File: src/rtl/dcache_ctrl_if.sv
// Bundle of core-side, array-side and memory-side signals of the data-cache miss controller.
// The master modport is the controller; the slave modport is the core/array/memory environment.
interface dcache_ctrl_if #(
    parameter int ADDR_W   = 32,
    parameter int OFFSET_W = 4,
    parameter int INDEX_W  = 5,
    parameter int BLOCK_W  = 128
);
    localparam int TAG_W = ADDR_W - INDEX_W - OFFSET_W;

    logic                     cpu_req;
    logic                     cpu_wen;
    logic [1:0]               cpu_size;
    logic [ADDR_W-1:0]        cpu_addr;
    logic [31:0]              cpu_wdata;
    logic [31:0]              cpu_rdata;
    logic                     cpu_stall;
    logic                     cpu_misalign;

    logic                     sram_en;
    logic                     sram_wen;
    logic                     sram_memWen;
    logic [BLOCK_W/8-1:0]     sram_bytes;
    logic [TAG_W+INDEX_W-1:0] sram_blockAddr;
    logic [BLOCK_W-1:0]       sram_dataIn;
    logic                     sram_hit;
    logic                     sram_dirty;
    logic [BLOCK_W-1:0]       sram_dataOut;
    logic [TAG_W-1:0]         sram_victim_tag;
    logic [BLOCK_W-1:0]       sram_victim_data;

    logic                     mem_req;
    logic                     mem_wen;
    logic [ADDR_W-1:0]        mem_addr;
    logic [BLOCK_W-1:0]       mem_wdata;
    logic [BLOCK_W-1:0]       mem_rdata;
    logic                     mem_ready;

    logic [15:0]              cnt_hit;
    logic [15:0]              cnt_miss;
    logic [15:0]              cnt_wb;

    modport master (
        input  cpu_req, cpu_wen, cpu_size, cpu_addr, cpu_wdata,
        output cpu_rdata, cpu_stall, cpu_misalign,
        output sram_en, sram_wen, sram_memWen, sram_bytes, sram_blockAddr, sram_dataIn,
        input  sram_hit, sram_dirty, sram_dataOut, sram_victim_tag, sram_victim_data,
        output mem_req, mem_wen, mem_addr, mem_wdata,
        input  mem_rdata, mem_ready,
        output cnt_hit, cnt_miss, cnt_wb
    );

    modport slave (
        output cpu_req, cpu_wen, cpu_size, cpu_addr, cpu_wdata,
        input  cpu_rdata, cpu_stall, cpu_misalign,
        input  sram_en, sram_wen, sram_memWen, sram_bytes, sram_blockAddr, sram_dataIn,
        output sram_hit, sram_dirty, sram_dataOut, sram_victim_tag, sram_victim_data,
        input  mem_req, mem_wen, mem_addr, mem_wdata,
        output mem_rdata, mem_ready,
        input  cnt_hit, cnt_miss, cnt_wb
    );
endinterface

File: src/rtl/dcache_ctrl.sv
// Miss-handling controller for the 2-way 1 KB data cache: same-cycle hits, dirty writeback,
// block refill and replay of the held core access.
//   state  | meaning
//   IDLE   | serve hits; detect misses and misaligned accesses
//   WB     | write the captured dirty victim back to memory
//   REFILL | fetch the missing block from memory
//   FILL   | write the refilled block into the array, then replay
module dcache_ctrl #(
    parameter int ADDR_W   = 32,
    parameter int OFFSET_W = 4,
    parameter int INDEX_W  = 5,
    parameter int BLOCK_W  = 128
) (
    input  logic          clk,
    input  logic          rst,
    dcache_ctrl_if.master bus
);
    localparam int TAG_W = ADDR_W - INDEX_W - OFFSET_W;
    localparam int LANES = BLOCK_W / 8;

    typedef enum logic [1:0] {IDLE, WB, REFILL, FILL} state_t;

    state_t             state_q, state_d;
    logic [BLOCK_W-1:0] line_q, line_d;
    logic [TAG_W-1:0]   vtag_q, vtag_d;
    logic               replay_q;
    logic [15:0]        cnt_hit_q, cnt_hit_d;
    logic [15:0]        cnt_miss_q, cnt_miss_d;
    logic [15:0]        cnt_wb_q, cnt_wb_d;

    logic [ADDR_W-OFFSET_W-1:0] blk;
    logic [OFFSET_W-1:0]        off;
    logic                       misaligned;
    logic [LANES-1:0]           lanes;
    logic [BLOCK_W-1:0]         store_data;
    logic [31:0]                load_word;

    assign blk       = bus.cpu_addr[ADDR_W-1:OFFSET_W];
    assign off       = bus.cpu_addr[OFFSET_W-1:0];
    assign load_word = bus.sram_dataOut[{off[3:2], 5'b0} +: 32];

    always_comb begin
        misaligned = 1'b0;
        lanes      = '0;
        store_data = '0;
        case (bus.cpu_size)
            2'd0: begin
                lanes      = LANES'(1) << off;
                store_data = {LANES{bus.cpu_wdata[7:0]}};
            end
            2'd1: begin
                misaligned = off[0];
                lanes      = LANES'(3) << off;
                store_data = {(LANES/2){bus.cpu_wdata[15:0]}};
            end
            2'd2: begin
                misaligned = |off[1:0];
                lanes      = LANES'(15) << {off[3:2], 2'b00};
                store_data = {(LANES/4){bus.cpu_wdata}};
            end
            default: misaligned = 1'b1;
        endcase
    end

    always_comb begin
        state_d    = state_q;
        line_d     = line_q;
        vtag_d     = vtag_q;
        cnt_hit_d  = cnt_hit_q;
        cnt_miss_d = cnt_miss_q;
        cnt_wb_d   = cnt_wb_q;

        bus.cpu_rdata      = '0;
        bus.cpu_stall      = 1'b0;
        bus.cpu_misalign   = 1'b0;
        bus.sram_en        = 1'b0;
        bus.sram_wen       = 1'b0;
        bus.sram_memWen    = 1'b0;
        bus.sram_bytes     = '0;
        bus.sram_blockAddr = '0;
        bus.sram_dataIn    = '0;
        bus.mem_req        = 1'b0;
        bus.mem_wen        = 1'b0;
        bus.mem_addr       = '0;
        bus.mem_wdata      = '0;

        // Outputs are forced quiet while reset is held, whatever the core drives.
        if (rst) begin
            unique case (state_q)
                IDLE: begin
                    if (bus.cpu_req) begin
                        if (misaligned) begin
                            bus.cpu_misalign = 1'b1;
                        end else begin
                            bus.sram_en        = 1'b1;
                            bus.sram_blockAddr = blk;
                            if (bus.sram_hit) begin
                                if (bus.cpu_wen) begin
                                    bus.sram_wen    = 1'b1;
                                    bus.sram_bytes  = lanes;
                                    bus.sram_dataIn = store_data;
                                end else begin
                                    bus.cpu_rdata = load_word;
                                end
                                // The replayed access was already counted as a miss.
                                if (!replay_q) cnt_hit_d = cnt_hit_q + 16'd1;
                            end else begin
                                bus.cpu_stall = 1'b1;
                                if (!replay_q) cnt_miss_d = cnt_miss_q + 16'd1;
                                if (bus.sram_dirty) begin
                                    vtag_d  = bus.sram_victim_tag;
                                    line_d  = bus.sram_victim_data;
                                    state_d = WB;
                                end else begin
                                    state_d = REFILL;
                                end
                            end
                        end
                    end
                end
                WB: begin
                    bus.cpu_stall = 1'b1;
                    bus.mem_req   = 1'b1;
                    bus.mem_wen   = 1'b1;
                    bus.mem_addr  = {vtag_q, blk[INDEX_W-1:0], {OFFSET_W{1'b0}}};
                    bus.mem_wdata = line_q;
                    if (bus.mem_ready) begin
                        cnt_wb_d = cnt_wb_q + 16'd1;
                        state_d  = REFILL;
                    end
                end
                REFILL: begin
                    bus.cpu_stall = 1'b1;
                    bus.mem_req   = 1'b1;
                    bus.mem_addr  = {blk, {OFFSET_W{1'b0}}};
                    if (bus.mem_ready) begin
                        line_d  = bus.mem_rdata;
                        state_d = FILL;
                    end
                end
                FILL: begin
                    bus.cpu_stall      = 1'b1;
                    bus.sram_en        = 1'b1;
                    bus.sram_wen       = 1'b1;
                    bus.sram_memWen    = 1'b1;
                    bus.sram_bytes     = '1;
                    bus.sram_blockAddr = blk;
                    bus.sram_dataIn    = line_q;
                    state_d            = IDLE;
                end
            endcase
        end
    end

    always_ff @(posedge clk or negedge rst) begin
        if (!rst) begin
            state_q    <= IDLE;
            line_q     <= '0;
            vtag_q     <= '0;
            replay_q   <= 1'b0;
            cnt_hit_q  <= '0;
            cnt_miss_q <= '0;
            cnt_wb_q   <= '0;
        end else begin
            state_q    <= state_d;
            line_q     <= line_d;
            vtag_q     <= vtag_d;
            replay_q   <= (state_q == FILL);
            cnt_hit_q  <= cnt_hit_d;
            cnt_miss_q <= cnt_miss_d;
            cnt_wb_q   <= cnt_wb_d;
        end
    end

    assign bus.cnt_hit  = cnt_hit_q;
    assign bus.cnt_miss = cnt_miss_q;
    assign bus.cnt_wb   = cnt_wb_q;
endmodule

File: src/flat_wrapper.sv
// flat-port wrapper written by rule: the top's interface ports become plain ports
module dcache_ctrl_flat 
#(
    parameter int ADDR_W   = 32,
    parameter int OFFSET_W = 4,
    parameter int INDEX_W  = 5,
    parameter int BLOCK_W  = 128
)
  (clk, rst, bus_cpu_req, bus_cpu_wen, bus_cpu_size, bus_cpu_addr, bus_cpu_wdata, bus_cpu_rdata, bus_cpu_stall, bus_cpu_misalign, bus_sram_en, bus_sram_wen, bus_sram_memWen, bus_sram_bytes, bus_sram_blockAddr, bus_sram_dataIn, bus_sram_hit, bus_sram_dirty, bus_sram_dataOut, bus_sram_victim_tag, bus_sram_victim_data, bus_mem_req, bus_mem_wen, bus_mem_addr, bus_mem_wdata, bus_mem_rdata, bus_mem_ready, bus_cnt_hit, bus_cnt_miss, bus_cnt_wb);
  dcache_ctrl_if #(.ADDR_W(ADDR_W), .OFFSET_W(OFFSET_W), .INDEX_W(INDEX_W), .BLOCK_W(BLOCK_W)) bus_i ();
  input  logic clk;
  input  logic rst;
  input wire logic [$bits(bus_i.cpu_req)-1:0] bus_cpu_req;
  input wire logic [$bits(bus_i.cpu_wen)-1:0] bus_cpu_wen;
  input wire logic [$bits(bus_i.cpu_size)-1:0] bus_cpu_size;
  input wire logic [$bits(bus_i.cpu_addr)-1:0] bus_cpu_addr;
  input wire logic [$bits(bus_i.cpu_wdata)-1:0] bus_cpu_wdata;
  output wire logic [$bits(bus_i.cpu_rdata)-1:0] bus_cpu_rdata;
  output wire logic [$bits(bus_i.cpu_stall)-1:0] bus_cpu_stall;
  output wire logic [$bits(bus_i.cpu_misalign)-1:0] bus_cpu_misalign;
  output wire logic [$bits(bus_i.sram_en)-1:0] bus_sram_en;
  output wire logic [$bits(bus_i.sram_wen)-1:0] bus_sram_wen;
  output wire logic [$bits(bus_i.sram_memWen)-1:0] bus_sram_memWen;
  output wire logic [$bits(bus_i.sram_bytes)-1:0] bus_sram_bytes;
  output wire logic [$bits(bus_i.sram_blockAddr)-1:0] bus_sram_blockAddr;
  output wire logic [$bits(bus_i.sram_dataIn)-1:0] bus_sram_dataIn;
  input wire logic [$bits(bus_i.sram_hit)-1:0] bus_sram_hit;
  input wire logic [$bits(bus_i.sram_dirty)-1:0] bus_sram_dirty;
  input wire logic [$bits(bus_i.sram_dataOut)-1:0] bus_sram_dataOut;
  input wire logic [$bits(bus_i.sram_victim_tag)-1:0] bus_sram_victim_tag;
  input wire logic [$bits(bus_i.sram_victim_data)-1:0] bus_sram_victim_data;
  output wire logic [$bits(bus_i.mem_req)-1:0] bus_mem_req;
  output wire logic [$bits(bus_i.mem_wen)-1:0] bus_mem_wen;
  output wire logic [$bits(bus_i.mem_addr)-1:0] bus_mem_addr;
  output wire logic [$bits(bus_i.mem_wdata)-1:0] bus_mem_wdata;
  input wire logic [$bits(bus_i.mem_rdata)-1:0] bus_mem_rdata;
  input wire logic [$bits(bus_i.mem_ready)-1:0] bus_mem_ready;
  output wire logic [$bits(bus_i.cnt_hit)-1:0] bus_cnt_hit;
  output wire logic [$bits(bus_i.cnt_miss)-1:0] bus_cnt_miss;
  output wire logic [$bits(bus_i.cnt_wb)-1:0] bus_cnt_wb;
  assign bus_i.cpu_req = bus_cpu_req;
  assign bus_i.cpu_wen = bus_cpu_wen;
  assign bus_i.cpu_size = bus_cpu_size;
  assign bus_i.cpu_addr = bus_cpu_addr;
  assign bus_i.cpu_wdata = bus_cpu_wdata;
  assign bus_cpu_rdata = bus_i.cpu_rdata;
  assign bus_cpu_stall = bus_i.cpu_stall;
  assign bus_cpu_misalign = bus_i.cpu_misalign;
  assign bus_sram_en = bus_i.sram_en;
  assign bus_sram_wen = bus_i.sram_wen;
  assign bus_sram_memWen = bus_i.sram_memWen;
  assign bus_sram_bytes = bus_i.sram_bytes;
  assign bus_sram_blockAddr = bus_i.sram_blockAddr;
  assign bus_sram_dataIn = bus_i.sram_dataIn;
  assign bus_i.sram_hit = bus_sram_hit;
  assign bus_i.sram_dirty = bus_sram_dirty;
  assign bus_i.sram_dataOut = bus_sram_dataOut;
  assign bus_i.sram_victim_tag = bus_sram_victim_tag;
  assign bus_i.sram_victim_data = bus_sram_victim_data;
  assign bus_mem_req = bus_i.mem_req;
  assign bus_mem_wen = bus_i.mem_wen;
  assign bus_mem_addr = bus_i.mem_addr;
  assign bus_mem_wdata = bus_i.mem_wdata;
  assign bus_i.mem_rdata = bus_mem_rdata;
  assign bus_i.mem_ready = bus_mem_ready;
  assign bus_cnt_hit = bus_i.cnt_hit;
  assign bus_cnt_miss = bus_i.cnt_miss;
  assign bus_cnt_wb = bus_i.cnt_wb;
  dcache_ctrl #(.ADDR_W(ADDR_W), .OFFSET_W(OFFSET_W), .INDEX_W(INDEX_W), .BLOCK_W(BLOCK_W)) u_core (.clk(clk), .rst(rst), .bus(bus_i));
endmodule
File: config.mk
export PLATFORM = asap7
export DESIGN_NAME = dcache_ctrl_flat
export DESIGN_NICKNAME = d
export VERILOG_FILES = /design/src/rtl/dcache_ctrl_if.sv /design/src/rtl/dcache_ctrl.sv /design/src/flat_wrapper.sv
export SDC_FILE = /design/constraint.sdc
export NUM_CORES = 1
export LEC_CHECK = 0
export ABC_CLOCK_PERIOD_IN_PS = 570
export BUFFER_PORTS_ARGS = -buffer_cell BUFx2_ASAP7_75t_R
export CORE_AREA = 2 2 29 29.2
export CORNER = BC
export DETAILED_ROUTE_END_ITERATION = 8
export DIE_AREA = 0 0 31 31.2
export GPL_ROUTABILITY_DRIVEN = 0
export PLACE_DENSITY = 0.61
export SLEW_MARGIN = 20
export SYNTH_ARGS = -nofsm -noshare
export SYNTH_HDL_FRONTEND = slang
export SYNTH_SLANG_ARGS = --single-unit
File: constraint.sdc
# times in ps, capacitances in fF
create_clock -name clk -period 570 [get_ports clk]
set_clock_uncertainty 5 [all_clocks]
set_input_delay 57 -clock clk [delete_from_list [all_inputs] [get_ports clk]]
set_output_delay 57 -clock clk [all_outputs]
set_load 5 [all_outputs]
File: asap7_excerpts/config.mk
# From asap7/config.mk (excerpt)
# The design's config.mk overrides what is set with ?=.
export DONT_USE_CELLS          = *x1p*_ASAP7* *xp*_ASAP7*
export DONT_USE_CELLS          += SDF* ICG*
export IO_PLACER_H             ?= M4
export IO_PLACER_V             ?= M5
export MIN_ROUTING_LAYER       ?= M2
export MIN_CLK_ROUTING_LAYER   ?= M4
export MAX_ROUTING_LAYER       ?= M7
File: asap7_excerpts/tech.lef
# From asap7/lef/asap7_tech_1x_201209.lef (excerpt)
LAYER M1
  TYPE ROUTING ;
  DIRECTION VERTICAL ;
  PITCH 0.036 ;
  WIDTH 0.018 ;
END M1
LAYER M2
  TYPE ROUTING ;
  DIRECTION HORIZONTAL ;
  WIDTH 0.018 ;
  PITCH 0.045 0.036 ;
END M2
LAYER M3
  TYPE ROUTING ;
  DIRECTION VERTICAL ;
  PITCH 0.036 ;
  WIDTH 0.018 ;
END M3
LAYER M4
  TYPE ROUTING ;
  DIRECTION HORIZONTAL ;
  PITCH 0.048 ;
  WIDTH 0.024 ;
END M4
LAYER M5
  TYPE ROUTING ;
  DIRECTION VERTICAL ;
  PITCH 0.048 ;
  WIDTH 0.024 ;
END M5
LAYER M6
  TYPE ROUTING ;
  DIRECTION HORIZONTAL ;
  PITCH 0.064 ;
  WIDTH 0.032 ;
END M6
LAYER M7
  TYPE ROUTING ;
  DIRECTION VERTICAL ;
  PITCH 0.064 ;
  WIDTH 0.032 ;
  TYPE ROUTING ;
  DIRECTION VERTICAL ;
END M7
# From asap7/lef/asap7sc7p5t_28_R_1x_220121a.lef (excerpt)
SITE asap7sc7p5t
  CLASS CORE ;
  SIZE 0.054 BY 0.270 ;
END asap7sc7p5t
File: asap7_excerpts/setRC.tcl
# From asap7/setRC.tcl (excerpt)
# Resistance in kohm and capacitance in fF, per um of wire. Final timing uses extracted values instead.
set_layer_rc -layer M2 -resistance 4.62311E-02 -capacitance 1.84542E-01
set_layer_rc -layer M3 -resistance 3.63251E-02 -capacitance 1.53955E-01
set_layer_rc -layer M4 -resistance 2.03083E-02 -capacitance 1.89434E-01
set_layer_rc -layer M5 -resistance 1.93005E-02 -capacitance 1.71593E-01
set_layer_rc -layer M6 -resistance 1.18619E-02 -capacitance 1.76146E-01
set_layer_rc -layer M7 -resistance 1.25311E-02 -capacitance 1.47030E-01
set_wire_rc -signal -resistance 3.23151E-02 -capacitance 1.73323E-01
set_wire_rc -clock -resistance 5.13971E-02 -capacitance 1.44549E-01
File: asap7_excerpts/cells.lib
/* Excerpt of the cell library that the flow read, with its values unchanged. Cells: for some kinds
   of gate, the type with the most instances after synthesis of run 1. It also covers part of the
   worst setup path after layout of run 1. Delay tables are given for some arcs of that path, cut to
   the rows and columns near its slews and loads. Of an arc's conditions, only those that set its
   delay on the path are kept. Units and nominal conditions, the same in each file, are given once.
   Other cells, attributes and tables are omitted. */
/* asap7/lib/NLDM/asap7sc7p5t_AO_RVT_FF_nldm_211120.lib.gz */
library (asap7sc7p5t_AO_RVT_FF_nldm_211120) {
  delay_model : table_lookup;
  capacitive_load_unit (1,ff);
  leakage_power_unit : "1pW";
  time_unit : "1ps";
  voltage_unit : "1V";
  nom_temperature : 0;
  nom_voltage : 0.77;
  operating_conditions (PVT_0P77V_0C) {
    process : 1;
    temperature : 0;
    voltage : 0.77;
  }
  lu_table_template (delay_template_7x7_x1) {
    variable_1 : input_net_transition;
    variable_2 : total_output_net_capacitance;
  }
  cell (AO21x1_ASAP7_75t_R) {
    area : 0.08748;
    leakage_power () {
      value : 82.0151;
    }
    pin (Y) {
      direction : output;
      function : "(A1 * A2) + (B)";
    }
    pin (A1) {
      direction : input;
      capacitance : 0.620008;
      rise_capacitance : 0.620008;
      fall_capacitance : 0.611597;
    }
    pin (A2) {
      direction : input;
      capacitance : 0.634173;
      rise_capacitance : 0.634173;
      fall_capacitance : 0.634001;
    }
    pin (B) {
      direction : input;
      capacitance : 0.634463;
      rise_capacitance : 0.626818;
      fall_capacitance : 0.634463;
    }
  }
  cell (AO32x1_ASAP7_75t_R) {
    area : 0.11664;
    pin (Y) {
      direction : output;
      function : "(A1 * A2 * A3) + (B1 * B2)";
      timing () {
        related_pin : "B1";
        timing_sense : positive_unate;
        timing_type : combinational;
        when : "(A1 * A2 * !A3 * B2)";
        cell_rise (delay_template_7x7_x1) {
          index_1 ("160, 320");
          index_2 ("0.72, 1.44, 2.88");
          values ( \
            "37.4331, 40.6787, 45.7846", \
            "45.7148, 49.4236, 55.0615" \
          );
        }
      }
    }
    pin (A1) {
      direction : input;
      capacitance : 0.555933;
      rise_capacitance : 0.551033;
      fall_capacitance : 0.555933;
    }
    pin (A2) {
      direction : input;
      capacitance : 0.469737;
      rise_capacitance : 0.469737;
      fall_capacitance : 0.466388;
    }
    pin (A3) {
      direction : input;
      capacitance : 0.517448;
      rise_capacitance : 0.517448;
      fall_capacitance : 0.513832;
    }
    pin (B1) {
      direction : input;
      capacitance : 0.485909;
      rise_capacitance : 0.485159;
      fall_capacitance : 0.485909;
    }
    pin (B2) {
      direction : input;
      capacitance : 0.443089;
      rise_capacitance : 0.443089;
      fall_capacitance : 0.437955;
    }
  }
}
/* asap7/lib/NLDM/asap7sc7p5t_INVBUF_RVT_FF_nldm_220122.lib.gz */
library (asap7sc7p5t_INVBUF_RVT_FF_nldm_211120) {
  lu_table_template (delay_template_7x7_x1) {
    variable_1 : input_net_transition;
    variable_2 : total_output_net_capacitance;
  }
  cell (BUFx2_ASAP7_75t_R) {
    area : 0.0729;
    pin (Y) {
      direction : output;
      function : "A";
      timing () {
        related_pin : "A";
        timing_sense : positive_unate;
        timing_type : combinational;
        cell_rise (delay_template_7x7_x1) {
          index_1 ("5, 10, 20");
          index_2 ("1.44, 2.88, 5.76");
          values ( \
            "12.833, 15.1458, 19.2469", \
            "14.375, 16.6819, 20.7855", \
            "17.1077, 19.4002, 23.4934" \
          );
        }
      }
    }
    pin (A) {
      direction : input;
      capacitance : 0.577042;
      rise_capacitance : 0.577042;
      fall_capacitance : 0.576706;
    }
  }
  cell (BUFx3_ASAP7_75t_R) {
    area : 0.08748;
    pin (Y) {
      direction : output;
      function : "A";
      timing () {
        related_pin : "A";
        timing_sense : positive_unate;
        timing_type : combinational;
        cell_rise (delay_template_7x7_x1) {
          index_1 ("40, 80");
          index_2 ("23.04, 46.08");
          values ( \
            "39.6587, 60.0748", \
            "44.549, 64.9698" \
          );
        }
      }
    }
    pin (A) {
      direction : input;
      capacitance : 0.693513;
      rise_capacitance : 0.693366;
      fall_capacitance : 0.693513;
    }
  }
  cell (BUFx4f_ASAP7_75t_R) {
    area : 0.11664;
    pin (Y) {
      direction : output;
      function : "A";
      timing () {
        related_pin : "A";
        timing_sense : positive_unate;
        timing_type : combinational;
        cell_rise (delay_template_7x7_x1) {
          index_1 ("5, 10");
          index_2 ("46.08, 92.16, 184.32");
          values ( \
            "41.9685, 72.6494, 133.942", \
            "43.4944, 74.1824, 135.469" \
          );
        }
      }
    }
    pin (A) {
      direction : input;
      capacitance : 1.08995;
      rise_capacitance : 1.08995;
      fall_capacitance : 1.08939;
    }
  }
  cell (INVx1_ASAP7_75t_R) {
    area : 0.04374;
    pin (Y) {
      direction : output;
      function : "!A";
      timing () {
        related_pin : "A";
        timing_sense : negative_unate;
        timing_type : combinational;
        cell_rise (delay_template_7x7_x1) {
          index_1 ("80, 160, 320");
          index_2 ("2.88, 5.76, 11.52, 23.04");
          values ( \
            "28.861, 41.2033, 59.6935, 89.9615", \
            "39.0587, 55.8996, 80.5968, 117.616", \
            "53.6985, 75.924, 109.691, 159.007" \
          );
        }
        cell_fall (delay_template_7x7_x1) {
          index_1 ("80, 160, 320");
          index_2 ("2.88, 5.76, 11.52");
          values ( \
            "24.021, 35.6269, 53.035", \
            "30.6629, 45.8437, 69.4384", \
            "38.2493, 58.9832, 90.5531" \
          );
        }
      }
    }
    pin (A) {
      direction : input;
      capacitance : 0.683716;
      rise_capacitance : 0.683678;
      fall_capacitance : 0.683716;
    }
  }
}
/* asap7/lib/NLDM/asap7sc7p5t_OA_RVT_FF_nldm_211120.lib.gz */
library (asap7sc7p5t_OA_RVT_FF_nldm_211120) {
  cell (OA21x2_ASAP7_75t_R) {
    area : 0.10206;
    leakage_power () {
      value : 118.393;
    }
    pin (Y) {
      direction : output;
      function : "(A1 * B) + (A2 * B)";
    }
    pin (A1) {
      direction : input;
      capacitance : 0.618357;
      rise_capacitance : 0.61012;
      fall_capacitance : 0.618357;
    }
    pin (A2) {
      direction : input;
      capacitance : 0.64849;
      rise_capacitance : 0.64849;
      fall_capacitance : 0.648421;
    }
    pin (B) {
      direction : input;
      capacitance : 0.636321;
      rise_capacitance : 0.636321;
      fall_capacitance : 0.629252;
    }
  }
}
/* asap7/lib/NLDM/asap7sc7p5t_SIMPLE_RVT_FF_nldm_211120.lib.gz */
library (asap7sc7p5t_SIMPLE_RVT_FF_nldm_250407) {
  lu_table_template (delay_template_7x7) {
    variable_1 : input_net_transition;
    variable_2 : total_output_net_capacitance;
  }
  cell (AND2x2_ASAP7_75t_R) {
    area : 0.08748;
    cell_leakage_power : 91.3895;
    leakage_power () {
      value : 91.3895;
    }
    pin (Y) {
      direction : output;
      function : "(A * B)";
    }
    pin (A) {
      direction : input;
      capacitance : 0.565527;
      rise_capacitance : 0.565527;
      fall_capacitance : 0.554236;
    }
    pin (B) {
      direction : input;
      capacitance : 0.577011;
      rise_capacitance : 0.576139;
      fall_capacitance : 0.577011;
    }
  }
  cell (OR3x4_ASAP7_75t_R) {
    area : 0.13122;
    pin (Y) {
      direction : output;
      function : "(A) + (B) + (C)";
      timing () {
        related_pin : "C";
        timing_sense : positive_unate;
        timing_type : combinational;
        cell_fall (delay_template_7x7) {
          index_1 ("40, 80");
          index_2 ("46.08, 92.16, 184.32");
          values ( \
            "72.9834, 100.866, 155.106", \
            "78.9848, 106.962, 161.161" \
          );
        }
      }
    }
    pin (A) {
      direction : input;
      capacitance : 0.654447;
      rise_capacitance : 0.654447;
      fall_capacitance : 0.653535;
    }
    pin (B) {
      direction : input;
      capacitance : 0.61331;
      rise_capacitance : 0.601332;
      fall_capacitance : 0.61331;
    }
    pin (C) {
      direction : input;
      capacitance : 0.642274;
      rise_capacitance : 0.629665;
      fall_capacitance : 0.642274;
    }
  }
}
/* asap7/lib/NLDM/asap7sc7p5t_SEQ_RVT_FF_nldm_220123.lib */
library (asap7sc7p5t_SEQ_RVT_FF_nldm_220123) {
  cell (DFFASRHQNx1_ASAP7_75t_R) {
    area : 0.37908;
    leakage_power () {
      value : 190.671;
    }
    pin (QN) {
      direction : output;
      function : "IQN";
    }
    pin (CLK) {
      direction : input;
      capacitance : 0.503152;
      rise_capacitance : 0.503152;
      fall_capacitance : 0.502958;
    }
    pin (D) {
      direction : input;
      capacitance : 0.623429;
      rise_capacitance : 0.623429;
      fall_capacitance : 0.620511;
    }
    pin (RESETN) {
      direction : input;
      capacitance : 0.802909;
      rise_capacitance : 0.802909;
      fall_capacitance : 0.800303;
    }
    pin (SETN) {
      direction : input;
      capacitance : 1.16446;
      rise_capacitance : 1.16211;
      fall_capacitance : 1.16446;
    }
    ff (IQN,IQNN) {
      clear : "!SETN";
      clocked_on : "CLK";
      next_state : "!D";
      preset : "!RESETN";
    }
  }
}
## Cells and area after synthesis of run 1, for the excerpt's cell types

Instances and area:

| cell | count | area of all instances (sq um) |
|---|---|---|
| AO21x1 | 261 | 22.832 |
| DFFASRHQNx1 | 202 | 76.574 |
| AND2x2 | 190 | 16.621 |
| OA21x2 | 145 | 14.799 |
| BUFx2 | 137 | 9.987 |
| INVx1 | 120 | 5.249 |
| AO32x1 | 26 | 3.033 |
| BUFx3 | 18 | 1.575 |
| BUFx4f | 3 | 0.350 |
| types not in the excerpt (28) | 725 | 72.433 |
| all cells | 1827 | 223.453 |

## Slew, load and delay along the final worst setup path of run 1

Extracted parasitics: loads include the wires, and delays are computed at the effective capacitance, not at the whole load.

- Path type: input -> output
- Input arrival: 57.0 ps

Arcs:

| cell | pins | edge in and out | input wire delay (ps) | slew at the input (ps) | load capacitance (fF) | arc delay (ps) |
|---|---|---|---|---|---|---|
| BUFx2 | A -> Y | rise -> rise | 0.1 | 0.2 | 1.30 | 11.1 |
| BUFx4f | A -> Y | rise -> rise | 0.1 | 7.1 | 68.19 | 35.3 |
| INVx1 | A -> Y | rise -> fall | 46.6 | 179.0 | 4.17 | 38.5 |
| OR3x4 | C -> Y | fall -> fall | 0.2 | 55.6 | 56.29 | 59.2 |
| INVx1 | A -> Y | fall -> rise | 44.3 | 160.6 | 7.02 | 60.9 |
| BUFx3 | A -> Y | rise -> rise | 0.8 | 79.5 | 36.44 | 35.5 |
| AO32x1 | B1 -> Y | rise -> rise | 49.8 | 167.2 | 0.90 | 38.6 |
| BUFx2 | A -> Y | rise -> rise | 0.1 | 14.8 | 5.39 | 21.2 |

- Arrival time: 499.9 ps
- Data required time: 508.0 ps
- Path slack: 8.1 ps

==> summary.txt, run 1 <==
Power and ir drop
  – Sequential Power Share: 28.3%
  – Pwr Density: 12600 nW/um^2
  – Combinational share of power: 59.7%
  – Switch share: 45.5%
  – Switch Pwr: 1750 uW
  – Clock group share of total power: 12.0%
  – Leakage: 0.180 uW
  – P_int: 2100 uW
  – Max VDD drop: 4.51 mV

GRT
  – Overall Global Routing Usage: 12.7%
  – Vias in the first global route: 20400
  – Largest net degree at the start of global routing: 111
  – GRT overflow: 0
  – First-pass GRT wire length: 14.7 mm

Route
  – Total wire length: 10.9 mm
  – DRC errors left: 0
  – First-pass DRT Iterations: 4
  – WL M2: 3.52 mm
  – 1st-iter DRT viols: 616
  – Wire per inst: 3.51 um
  – M4 WL: 1.90 mm
  – Post-DRT Antenna Nets: 0
  – M3 routed WL: 4.58 mm
  – Vias per inst: 7.40
  – Routed vias: 22900

Worst setup path
  – Startpoint Class: primary input
  – Cell count of the worst reg-to-reg path: 7
  – Worst setup EP type: output port
  – WS Path Type: primary input to output port
  – Reg-to-reg startpoint: u_core.state_q[1]$_DFFE_PN0P_
  – Highest-delay cell along the critical path: INVx1
  – Worst Path Buf+Inv: 6
  – R2r endpoint: u_core.line_q[122]$_DFFE_PN0P_
  – Stages on worst setup path: 8
  – Worst-path cell chain: BUFx2 -> BUFx4f -> INVx1 -> OR3x4 -> INVx1 -> BUFx3 -> AO32x1 -> BUFx2
  – Arr. time, crit path: 500 ps
  – Worst Path Max Fanout: 66
  – R2R Setup Slk: 207 ps
  – WP data required: 508 ps
  – Crit-path leading delay family: buffers and inverters
  – CP peak stage delay: 61 ps

Timing
  – Final hold viol count: 0
  – Final Critical Period: 562 ps
  – Max Slew Vio Count: 0
  – Setup Viol. Count Final: 0
  – FMAX: 1780 MHz
  – Hold Slack: 6.43 ps
  – Crit share post-route: 98.6%
  – Final Worst Setup Slack: 8.09 ps
  – Setup tns final: 0 ps
  – Worst-margin pin slew: 264 ps
  – RSZ-0062 raised after global routing: no
  – Normalized max-slew margin: 17.4%

Synthesis
  – Post-synthesis register bit count: 202
  – Synth warn: 1
  – Synth cell types: 37
  – Simple-Gate Fraction of Synth Area: 27.8%
  – Main combinational cell family by area after synthesis: simple AND/OR/NAND/NOR gates
  – Cells after Synth: 1827
  – Post-synthesis adder-cell area fraction: 0%
  – XOR/XNOR share of the synthesized area: 2.54%
  – Sequential share of the synthesized area: 34.3%
  – Syn Std Cell Area: 223 sq um
  – Post-synth top flop: DFFASRHQNx1
  – Async S/R FF share, synth: 100%
  – Compound-Gate Fraction of Synth Area: 27.7%
  – Syn Area/Cell: 0.122 sq um

CTS
  – H-Tree Level Count: 1
  – Number of CTS-inserted buffers: 14
  – CTS root buf: BUFx8
  – CTS sink cnt: 202
  – Number of gates resized after cts: 0
  – Clock slew at reported path FFs: 13 ps
  – CTS tree: built
  – Clk Latency, worst-skew pair: 64 ps
  – Max clock buf depth: 3

Final layout
  – Antenna Cells: 0
  – Layout Area Growth over Synthesis: 36.6%
  – Share of cells above drive strength 1: 50.2%
  – Most common cell after layout, fill and taps aside: BUFx2
  – Commonest non-fill, non-tap cells in the layout: BUFx2, AO21x1, DFFASRHQNx1, TIEHIx1, AND2x2
  – Nets: 3318

Placement
  – PortBufs: 894
  – Worst slack, placed: 78.0 ps
  – HPWL after DPL: 8.79 mm

Min path
  – Hold Path Class: primary input to asynchronous set/reset pin

Run status
  – Status: complete, no violations

Floorplanning
  – Rows: 100
  – Die Height: 31.2 um
  – Starting Density: 30.7%
  – Die W: 31 um
  – CORE AREA: 728 sq um
  – I/O Pins: 899
  – Die area: 967 sq um

Job
  – Max Cap Viol: 0
cells in the mapped netlist (6+ instances only):
cell type / number / area [sq um]
AND2x2: 190 / 16.6
AND3x1: 135 / 11.8
AO21x1: 261 / 22.8
AO22x1: 8 / 1.05
AO32x1: 26 / 3.03
AOI21x1: 6 / 0.700
BUFx2: 137 / 9.99
BUFx3: 18 / 1.57
DFFASRHQNx1: 202 / 76.6
INVx1: 120 / 5.25
NAND2x1: 144 / 12.6
NOR2x1: 135 / 11.8
OA211x2: 34 / 3.97
OA21x2: 145 / 14.8
OAI21x1: 124 / 14.5
OR2x2: 40 / 3.50
OR3x1: 18 / 1.57
OR4x1: 14 / 1.43
XNOR2x2: 30 / 4.81
sequential cells by signal, indices dropped and copies added (netlist names):
name                 flops
u_core.line_q          128
u_core.vtag_q           23
u_core.bus.cnt_hit      16
u_core.bus.cnt_miss     16
u_core.bus.cnt_wb       16
u_core.state_q           2
u_core.replay_q          1
cells by family after synthesis:
kind of cell / after synthesis
simple gates: 699
compound gates: 609
buf+inv: 280
flops: 202
xor+xnor: 35
other cells: 2
worst reg2reg max path, stage by stage (launching register included):
cell	delay [ps]
DFFASRHQNx1	63
INVx2	20
BUFx3	45
BUFx3	80
BUFx16f	45
AND3x1	60
AO21x1	14
OA21x2	16
per-stage QoR:
step | total power, uW | cell area, sq um | std cells | util, %
6_report | 3850 | 305 | 3097 | 41.9
5_1_grt | 3960 | 305 | 3097 | 41.9
4_1_cts | 3840 | 303 | 3090 | 41.7
3_5_place_dp | 3370 | 296 | 3043 | 40.7
3_3_place_gp | 3360 | 296 | 3043 | 40.7
2_1_floorplan | 2790 | 232 | 2031 | -
metal layers:
layer | track usage, % | vias up | part of all wire, %
M7 | 0 | - | 0
M6 | 0 | 0 | 0.028
M5 | 5.34 | 2 | 8.0
M4 | 9.48 | 519 | 17
M3 | 23.0 | 2218 | 42
M2 | 25.1 | 12300 | 32
M1 | - | 7944 | -
power groups by stage:
| stage | sequential [uW] | clock (uW) | combinational (uW) |
|---|---|---|---|
| after floorplan | 1050 | 0 | 1740 |
| after global placement | 1100 | 0 | 2260 |
| after detailed placement | 1100 | 0 | 2270 |
| after CTS | 1090 | 468 | 2280 |
| after global routing | 1100 | 484 | 2380 |
| final | 1090 | 463 | 2300 |
final cells by class:
cell class,instances,area [sq um]
fillers,3858,422
multi-input cells,1343,130
flip-flops and latches,202,76.6
repair buffers,949,71.5
tie cells,206,9.01
well taps,251,7.32
inverters,122,5.37
clock buffers,21,5.22
clock inverters,3,0.510
how the worst max path moves through the flow:
stage                                from            endpoint  slack [ps]
after global routing                  rst    bus_mem_addr[16]           7
final                                 rst    bus_mem_addr[16]           8
after floorplan           bus_cpu_size[1]  bus_sram_bytes[10]         273
after global placement                rst    bus_mem_addr[15]         104
after detailed placement              rst    bus_mem_addr[16]          78
after CTS                             rst    bus_mem_addr[16]          57
timing repair:
action | CTS | global route
setup buffers | 0 | 0
hold endpoints to repair | 35 | 1
hold buffers | 23 | 1
(Power assumes the default switching activity.)
==> run 2: changes to the inputs <==
--- a/config.mk
+++ b/config.mk
@@ -5,7 +5,7 @@
 export SDC_FILE = /design/constraint.sdc
 export NUM_CORES = 1
 export LEC_CHECK = 0
-export ABC_CLOCK_PERIOD_IN_PS = 570
+export ABC_CLOCK_PERIOD_IN_PS = 654
 export BUFFER_PORTS_ARGS = -buffer_cell BUFx2_ASAP7_75t_R
 export CORE_AREA = 2 2 29 29.2
 export CORNER = BC
==> constraint.sdc (replaced) <==
# times in ps, capacitances in fF
create_clock -name clk -period 654 [get_ports clk]
set_clock_uncertainty 5 [all_clocks]
set_input_delay 65.4 -clock clk [delete_from_list [all_inputs] [get_ports clk]]
set_output_delay 65.4 -clock clk [all_outputs]
set_load 5 [all_outputs]
==> run 2 against run 1 <==
  * Clock-buffer cell count fell by 3
  * Hold slack improved by 0.089 ps
  * Utilization fell by 0.52 points
  * Clock power fell by 12%
  * Final area fell by 1.2%
  * Setup slack improved by 40 ps
  * Largest power group unchanged
  * Non-clock buffer count fell by 33
  * Routed wire length fell by 0.18%
  * Combinational power fell by 13%
  * Global-route usage barely moved
  * First-iteration DRC count fell by 19%
==> summary.txt, run 2 (synthesis gave the netlist of run 1 again) <==
Floorplanning
  – Starting Density: 30.7% (unchanged)
  – Rows: 100 (unchanged)
  – I/O Pins: 899 (unchanged)
  – CORE AREA: 728 sq um (unchanged)
  – Die W: 31 um (unchanged)
  – Die Height: 31.2 um (unchanged)
  – Die area: 967 sq um (unchanged)

Worst setup path
  – WP data required: 584 ps (+76 ps)
  – Startpoint Class: primary input
  – Arr. time, crit path: 536 ps (+36 ps)
  – Worst setup EP type: output port
  – WS Path Type: primary input to output port
  – Reg-to-reg startpoint: u_core.state_q[1]$_DFFE_PN0P_
  – Crit path launch: rst
  – Worst Path Max Fanout: 68 (+3.0%)

Timing
  – RSZ-0062 raised after global routing: no
  – Setup Viol. Count Final: 0 (unchanged)
  – Final Critical Period: 606 ps
  – Max Slew Vio Count: 0 (unchanged)
  – Normalized max-slew margin: 15.2% (-2.2 points)
  – Final hold viol count: 0 (unchanged)
  – FMAX: 1650 MHz
  – Hold Slack: 6.52 ps (+0.0889 ps)
  – Worst-margin pin slew: 271 ps (+7.09 ps)
  – Crit share post-route: 92.7%
  – Setup tns final: 0 ps (unchanged)

Final layout
  – Nets: 3285 (-0.99%)
  – Commonest non-fill, non-tap cells in the layout: BUFx2, AO21x1, DFFASRHQNx1, TIEHIx1, AND2x2
  – Final core occ: 41.4% (-0.52 points)
  – Layout Area Growth over Synthesis: 34.9%
  – Largest registers: u_core.line_q (128), u_core.vtag_q (23)
  – Biggest register: u_core.line_q
  – Most common cell after layout, fill and taps aside: BUFx2
  – Non-filler cells in the finished layout: 3064 (-1.1%)
  – Share of cells above drive strength 1: 49.7% (-0.58 points)
  – Antenna Cells: 0 (unchanged)
  – Max FFs per register: 128 (unchanged)

Route
  – Post-DRT Antenna Nets: 0 (unchanged)
  – 1st-iter DRT viols: 502 (-19%)
  – DRC errors left: 0 (unchanged)
  – Routed vias: 22800 (-0.71%)
  – First-pass DRT Iterations: 4 (unchanged)
  – Wire per inst: 3.54 um (+0.89%)
  – Total wire length: 10.9 mm (-0.18%)
  – Vias per inst: 7.43 (+0.36%)

CTS
  – Clk Latency, worst-skew pair: 66 ps (+2 ps)
  – Clock slew at reported path FFs: 14 ps (about the same)
  – Max clock buf depth: 3 (unchanged)
  – H-Tree Level Count: 1 (unchanged)
  – Number of CTS-inserted buffers: 14 (unchanged)
  – CTS sink cnt: 202 (unchanged)
  – CTS tree: built
  – Post-CTS setup buffers: 0 (unchanged)
  – CTS root buf: BUFx8
  – Number of gates resized after cts: 0 (unchanged)

Min path
  – Hold Crit Start: bus_sram_victim_tag[18]
  – Hold Path Class: primary input to flip-flop

GRT
  – Grt M4 use: 9.43% (-0.055 points)
  – GRT M3 Usage: 23.0% (-0.052 points)
  – Largest net degree at the start of global routing: 134 (+21%)
  – First-pass GRT wire length: 14.6 mm (about the same)
  – M2 usage: 25.0% (-0.047 points)
  – Most utilized layer in the global route result: M2
  – Overall Global Routing Usage: 12.7% (about the same)
  – Vias in the first global route: 20400 (+0.034%)
  – GRT overflow: 0 (unchanged)

Power and ir drop
  – Max VDD drop: 4.68 mV (+3.8%)
  – Leakage: 0.176 uW (-2.2%)
  – Pwr Density: 11100 nW/um^2 (-12%)
  – Overall Power: 3350 uW (-13%)

Run status
  – Status: complete, no violations

Placement
  – HPWL after DPL: 8.81 mm (+0.20%)
  – Number of cells after detailed placement: 3037 (-0.20%)
  – PortBufs: 894 (unchanged)

Job
  – Max Cap Viol: 0 (unchanged)
==> run 2: layer usage <==
metal	vias to the layer above	routed length, um
M5	8	865
M3	2134	4580
M2	12200	3480
M7	-	19
M6	6	1
M4	550	1920
M1	7881	-
==> run 2: report_power, final <==
group / leakage [uW] / total (uW) / internal, uW / switching [uW]
Clock: 0.00540 / 409 / 221 / 188
Sequential: 0.0245 / 946 / 722 / 224
Combinational: 0.146 / 2000 / 884 / 1110
==> run 2: final timing paths <==
check	endpoint	slack, ps	depth (start not counted)
max	bus_mem_addr[18]	48	8
min in group asynchronous	u_core.line_q[24]$_DFFE_PN0P_	9	2
min reg2reg	u_core.bus.cnt_hit[15]$_DFFE_PN0P_	39	2
min	u_core.vtag_q[18]$_DFFE_PN0P_	7	2
max in group asynchronous	u_core.line_q[57]$_DFFE_PN0P_	438	3
max reg2reg	u_core.line_q[99]$_DFFE_PN0P_	320	6
==> run 2: stage by stage <==
stage,setup slack (ps),cell area (sq um)
global route,38.0,301
global placement,118,295
floorplan,340,232
finish,47.8,301
detailed placement,109,295
CTS,95.5,301
==> run 2: layout make-up <==
type                       instances  area [sq um]
fill                            3847           426
multi-input combinational       1343           130
sequential                       202          76.6
timing repair buffer             916          67.9
tie                              206          9.01
tap                              251          7.32
inverter                         122          5.37
clock buffer                      18          5.02
clock inverter                     6         0.554
==> run 2: timing repair <==
action                     in CTS  in global routing
hold endpoints to repair        3                  0
hold buffers                    1                  0
setup endpoints to repair       0                  0
==> run 2: critical path, cell delays in order <==
cell and delay, ps:
BUFx2 11, BUFx4f 26, INVx1 41, OR3x4 57, INVx1 115, BUFx3 40
AO32x1 29, BUFx2 21
==> run 3: changes to the inputs <==
--- a/config.mk
+++ b/config.mk
@@ -9,6 +9,7 @@
 export BUFFER_PORTS_ARGS = -buffer_cell BUFx2_ASAP7_75t_R
 export CORE_AREA = 2 2 29 29.2
 export CORNER = BC
+export CTS_BUF_LIST = BUFx2_ASAP7_75t_R
 export DETAILED_ROUTE_END_ITERATION = 8
 export DIE_AREA = 0 0 31 31.2
 export GPL_ROUTABILITY_DRIVEN = 0
==> constraint.sdc (replaced) <==
# times in ps, capacitances in fF
create_clock -name clk -period 654 [get_ports clk]
set_clock_uncertainty 5 [all_clocks]
set_input_delay 130.8 -clock clk [delete_from_list [all_inputs] [get_ports clk]]
set_output_delay 130.8 -clock clk [all_outputs]
set_load 5 [all_outputs]
==> run 3 against run 2 <==
  * Routed wire length rose by 1.1%
  * Via count grew 1.1%
  * First-iteration DRC count is 56% higher
  * Maximum frequency fell by 0.86%
  * Sequential share of layout area about the same
  * Hold slack gained 31 ps
  * Total power shrank 3.1%
  * Clock-buffer cell count grew 40
  * Combinational power barely moved
  * Critical path depth decreased by 1
  * Clock power shrank 25%
  * Sequential power increased by 0.5%
  * Critical path type unchanged
  * Largest cell class unchanged
==> summary.txt, run 3 (synthesis gave the netlist of run 1 again) <==
CTS
  – Number of CTS-inserted buffers: 39 (+25)
  – CTS tree: built
  – Number of buffers inserted by hold repair at cts: 0 (-1)
  – CTS sink cnt: 202 (unchanged)
  – Post-CTS setup buffers: 0 (unchanged)
  – Clock slew at reported path FFs: 18 ps (+4 ps)
  – Clk Latency, worst-skew pair: 74 ps (+8 ps)
  – Max clock buf depth: 3 (unchanged)
  – Number of gates resized after cts: 0 (unchanged)
  – CTS root buf: BUFx2
  – H-Tree Level Count: 2 (+1)

Route
  – Routed vias: 23000 (+1.1%)
  – First-pass DRT Iterations: 4 (unchanged)
  – Vias per inst: 7.40 (-0.48%)
  – DRC errors left: 0 (unchanged)
  – Post-DRT Antenna Nets: 0 (unchanged)
  – Wire per inst: 3.53 um (-0.46%)
  – 1st-iter DRT viols: 783 (+56%)
  – Total wire length: 11.0 mm (+1.1%)

Worst setup path
  – CP peak stage delay: 80 ps (-35 ps)
  – WS Path Type: primary input to output port
  – Worst Path Buf+Inv: 5 (-1)
  – Highest-delay cell along the critical path: INVx1
  – Worst setup EP type: output port
  – CP Capture Point: bus_mem_wdata[18]
  – Crit-path leading delay family: buffers and inverters
  – Worst Path Max Fanout: 35 (-49%)
  – Reg-to-reg startpoint: u_core.state_q[1]$_DFFE_PN0P_
  – Cell count of the worst reg-to-reg path: 6 (unchanged)
  – R2R Setup Slk: 180 ps (-141 ps)
  – Crit path launch: rst
  – Stages on worst setup path: 7 (-1)
  – WP data required: 518 ps (-65 ps)
  – Worst path most repeated cell: INVx1
  – R2r endpoint: u_core.line_q[44]$_DFFE_PN0P_
  – Worst-path cell chain: BUFx4f -> INVx1 -> OR3x4 -> INVx1 -> BUFx6f -> AND2x2 -> BUFx2
  – Arr. time, crit path: 476 ps (-60 ps)
  – Startpoint Class: primary input

Final layout
  – Layout Area Growth over Synthesis: 35.1%
  – Commonest non-fill, non-tap cells in the layout: BUFx2, AO21x1, DFFASRHQNx1, TIEHIx1, AND2x2
  – Antenna Cells: 0 (unchanged)
  – Max FFs per register: 128 (unchanged)
  – Largest registers: u_core.line_q (128), u_core.vtag_q (23)
  – Most common cell after layout, fill and taps aside: BUFx2
  – Biggest register: u_core.line_q
  – Nets: 3317 (+0.97%)
  – Share of cells above drive strength 1: 50.5% (+0.86 points)

Timing
  – Final Worst Setup Slack: 42.6 ps (-5.23 ps)
  – RSZ-0062 raised after global routing: no
  – Normalized max-slew margin: 24.6% (+9.4 points)
  – Max Slew Vio Count: 0 (unchanged)
  – Setup tns final: 0 ps (unchanged)
  – FMAX: 1640 MHz (-0.86%)
  – Crit share post-route: 93.5% (+0.80 points)
  – Worst-margin pin slew: 241 ps (-30.1 ps)
  – Final Critical Period: 611 ps (+5.23 ps)
  – Final hold viol count: 0 (unchanged)
  – Setup Viol. Count Final: 0 (unchanged)

Floorplanning
  – Die area: 967 sq um (unchanged)
  – I/O Pins: 899 (unchanged)
  – Die W: 31 um (unchanged)
  – CORE AREA: 728 sq um (unchanged)
  – Starting Density: 30.7% (unchanged)
  – Die Height: 31.2 um (unchanged)
  – Rows: 100 (unchanged)

Min path
  – Hold Crit Start: u_core.bus.cnt_wb[9]$_DFFE_PN0P_
  – Hold Path Class: flip-flop to flip-flop
  – Hold Path Cell Cnt: 1 (-1)

Placement
  – Worst slack, placed: 72.7 ps (-36.6 ps)
  – PortBufs: 894 (unchanged)
  – HPWL after DPL: 8.88 mm (+0.76%)

Power and ir drop
  – Leakage: 0.175 uW (-0.37%)
  – Pwr Density: 10800 nW/um^2 (-3.2%)
  – Max VDD drop: 4.62 mV (-1.3%)

GRT
  – Vias in the first global route: 20500 (+0.49%)
  – Grt M4 use: 9.78% (+0.35 points)
  – Most utilized layer in the global route result: M2
  – First-pass GRT wire length: 14.8 mm (+1.2%)
  – Overall Global Routing Usage: 12.9% (+0.21 points)
  – GRT overflow: 0 (unchanged)
  – M2 usage: 25.8% (+0.76 points)
  – Largest net degree at the start of global routing: 104 (-22%)
  – GRT M3 Usage: 22.8% (-0.22 points)

Job
  – Max Cap Viol: 0 (unchanged)

Run status
  – Status: complete, no violations
## run 3: cell types whose count changed in the layout (fill, tap and decap cells not counted)
cell / delta
INVx2: +6
INVx5: -3
INVx4: -1
BUFx16f: -11
BUFx3: +1
BUFx2: +57
BUFx12: -2
BUFx8: -4
BUFx6f: +6
## run 3: power breakdown
part / total, uW / internal, uW / leakage, uW / switching, uW
logic: 1990 / 881 / 0.148 / 1110
registers: 951 / 720 / 0.0245 / 231
clock network: 307 / 119 / 0.00283 / 187
## run 3: area by class of cell
class | count | area [sq um]
Multi-Input combinational cell | 1343 | 130
Tie cell | 206 | 9.01
Inverter | 122 | 5.37
Fill cell | 3885 | 426
Timing Repair Buffer | 923 | 69.1
Clock inverter | 8 | 0.510
Tap cell | 251 | 7.32
Clock buffer | 58 | 4.23
Sequential cell | 202 | 76.6
## run 3: routing by layer
metal | share of wire [%] | wire length (um)
M2 | 33 | 3570
M3 | 41 | 4540
M4 | 18 | 1960
M5 | 8.3 | 911
M6 | 0 | 0
M7 | 0 | 0
## run 3: how the worst min path moves through the flow
stage,to
after floorplan,u_core.bus.cnt_wb[9]$_DFFE_PN0P_
after global placement,u_core.bus.cnt_hit[15]$_DFFE_PN0P_
after detailed placement,u_core.bus.cnt_hit[15]$_DFFE_PN0P_
after CTS,u_core.bus.cnt_wb[9]$_DFFE_PN0P_
after global routing,u_core.bus.cnt_wb[9]$_DFFE_PN0P_
final,u_core.bus.cnt_wb[9]$_DFFE_PN0P_
## run 3: stage by stage
stage	power, uW	hold WS, ps	std cells	utilization, %	area, sq um
after floorplan	2430	35.6	2031	-	232
after CTS	3230	37.9	3110	41.3	301
after detailed placement	2930	37.7	3044	40.7	296
after global routing	3350	39.1	3113	41.5	302
after global placement	2920	37.1	3044	40.7	296
final	3250	37.6	3113	41.5	302
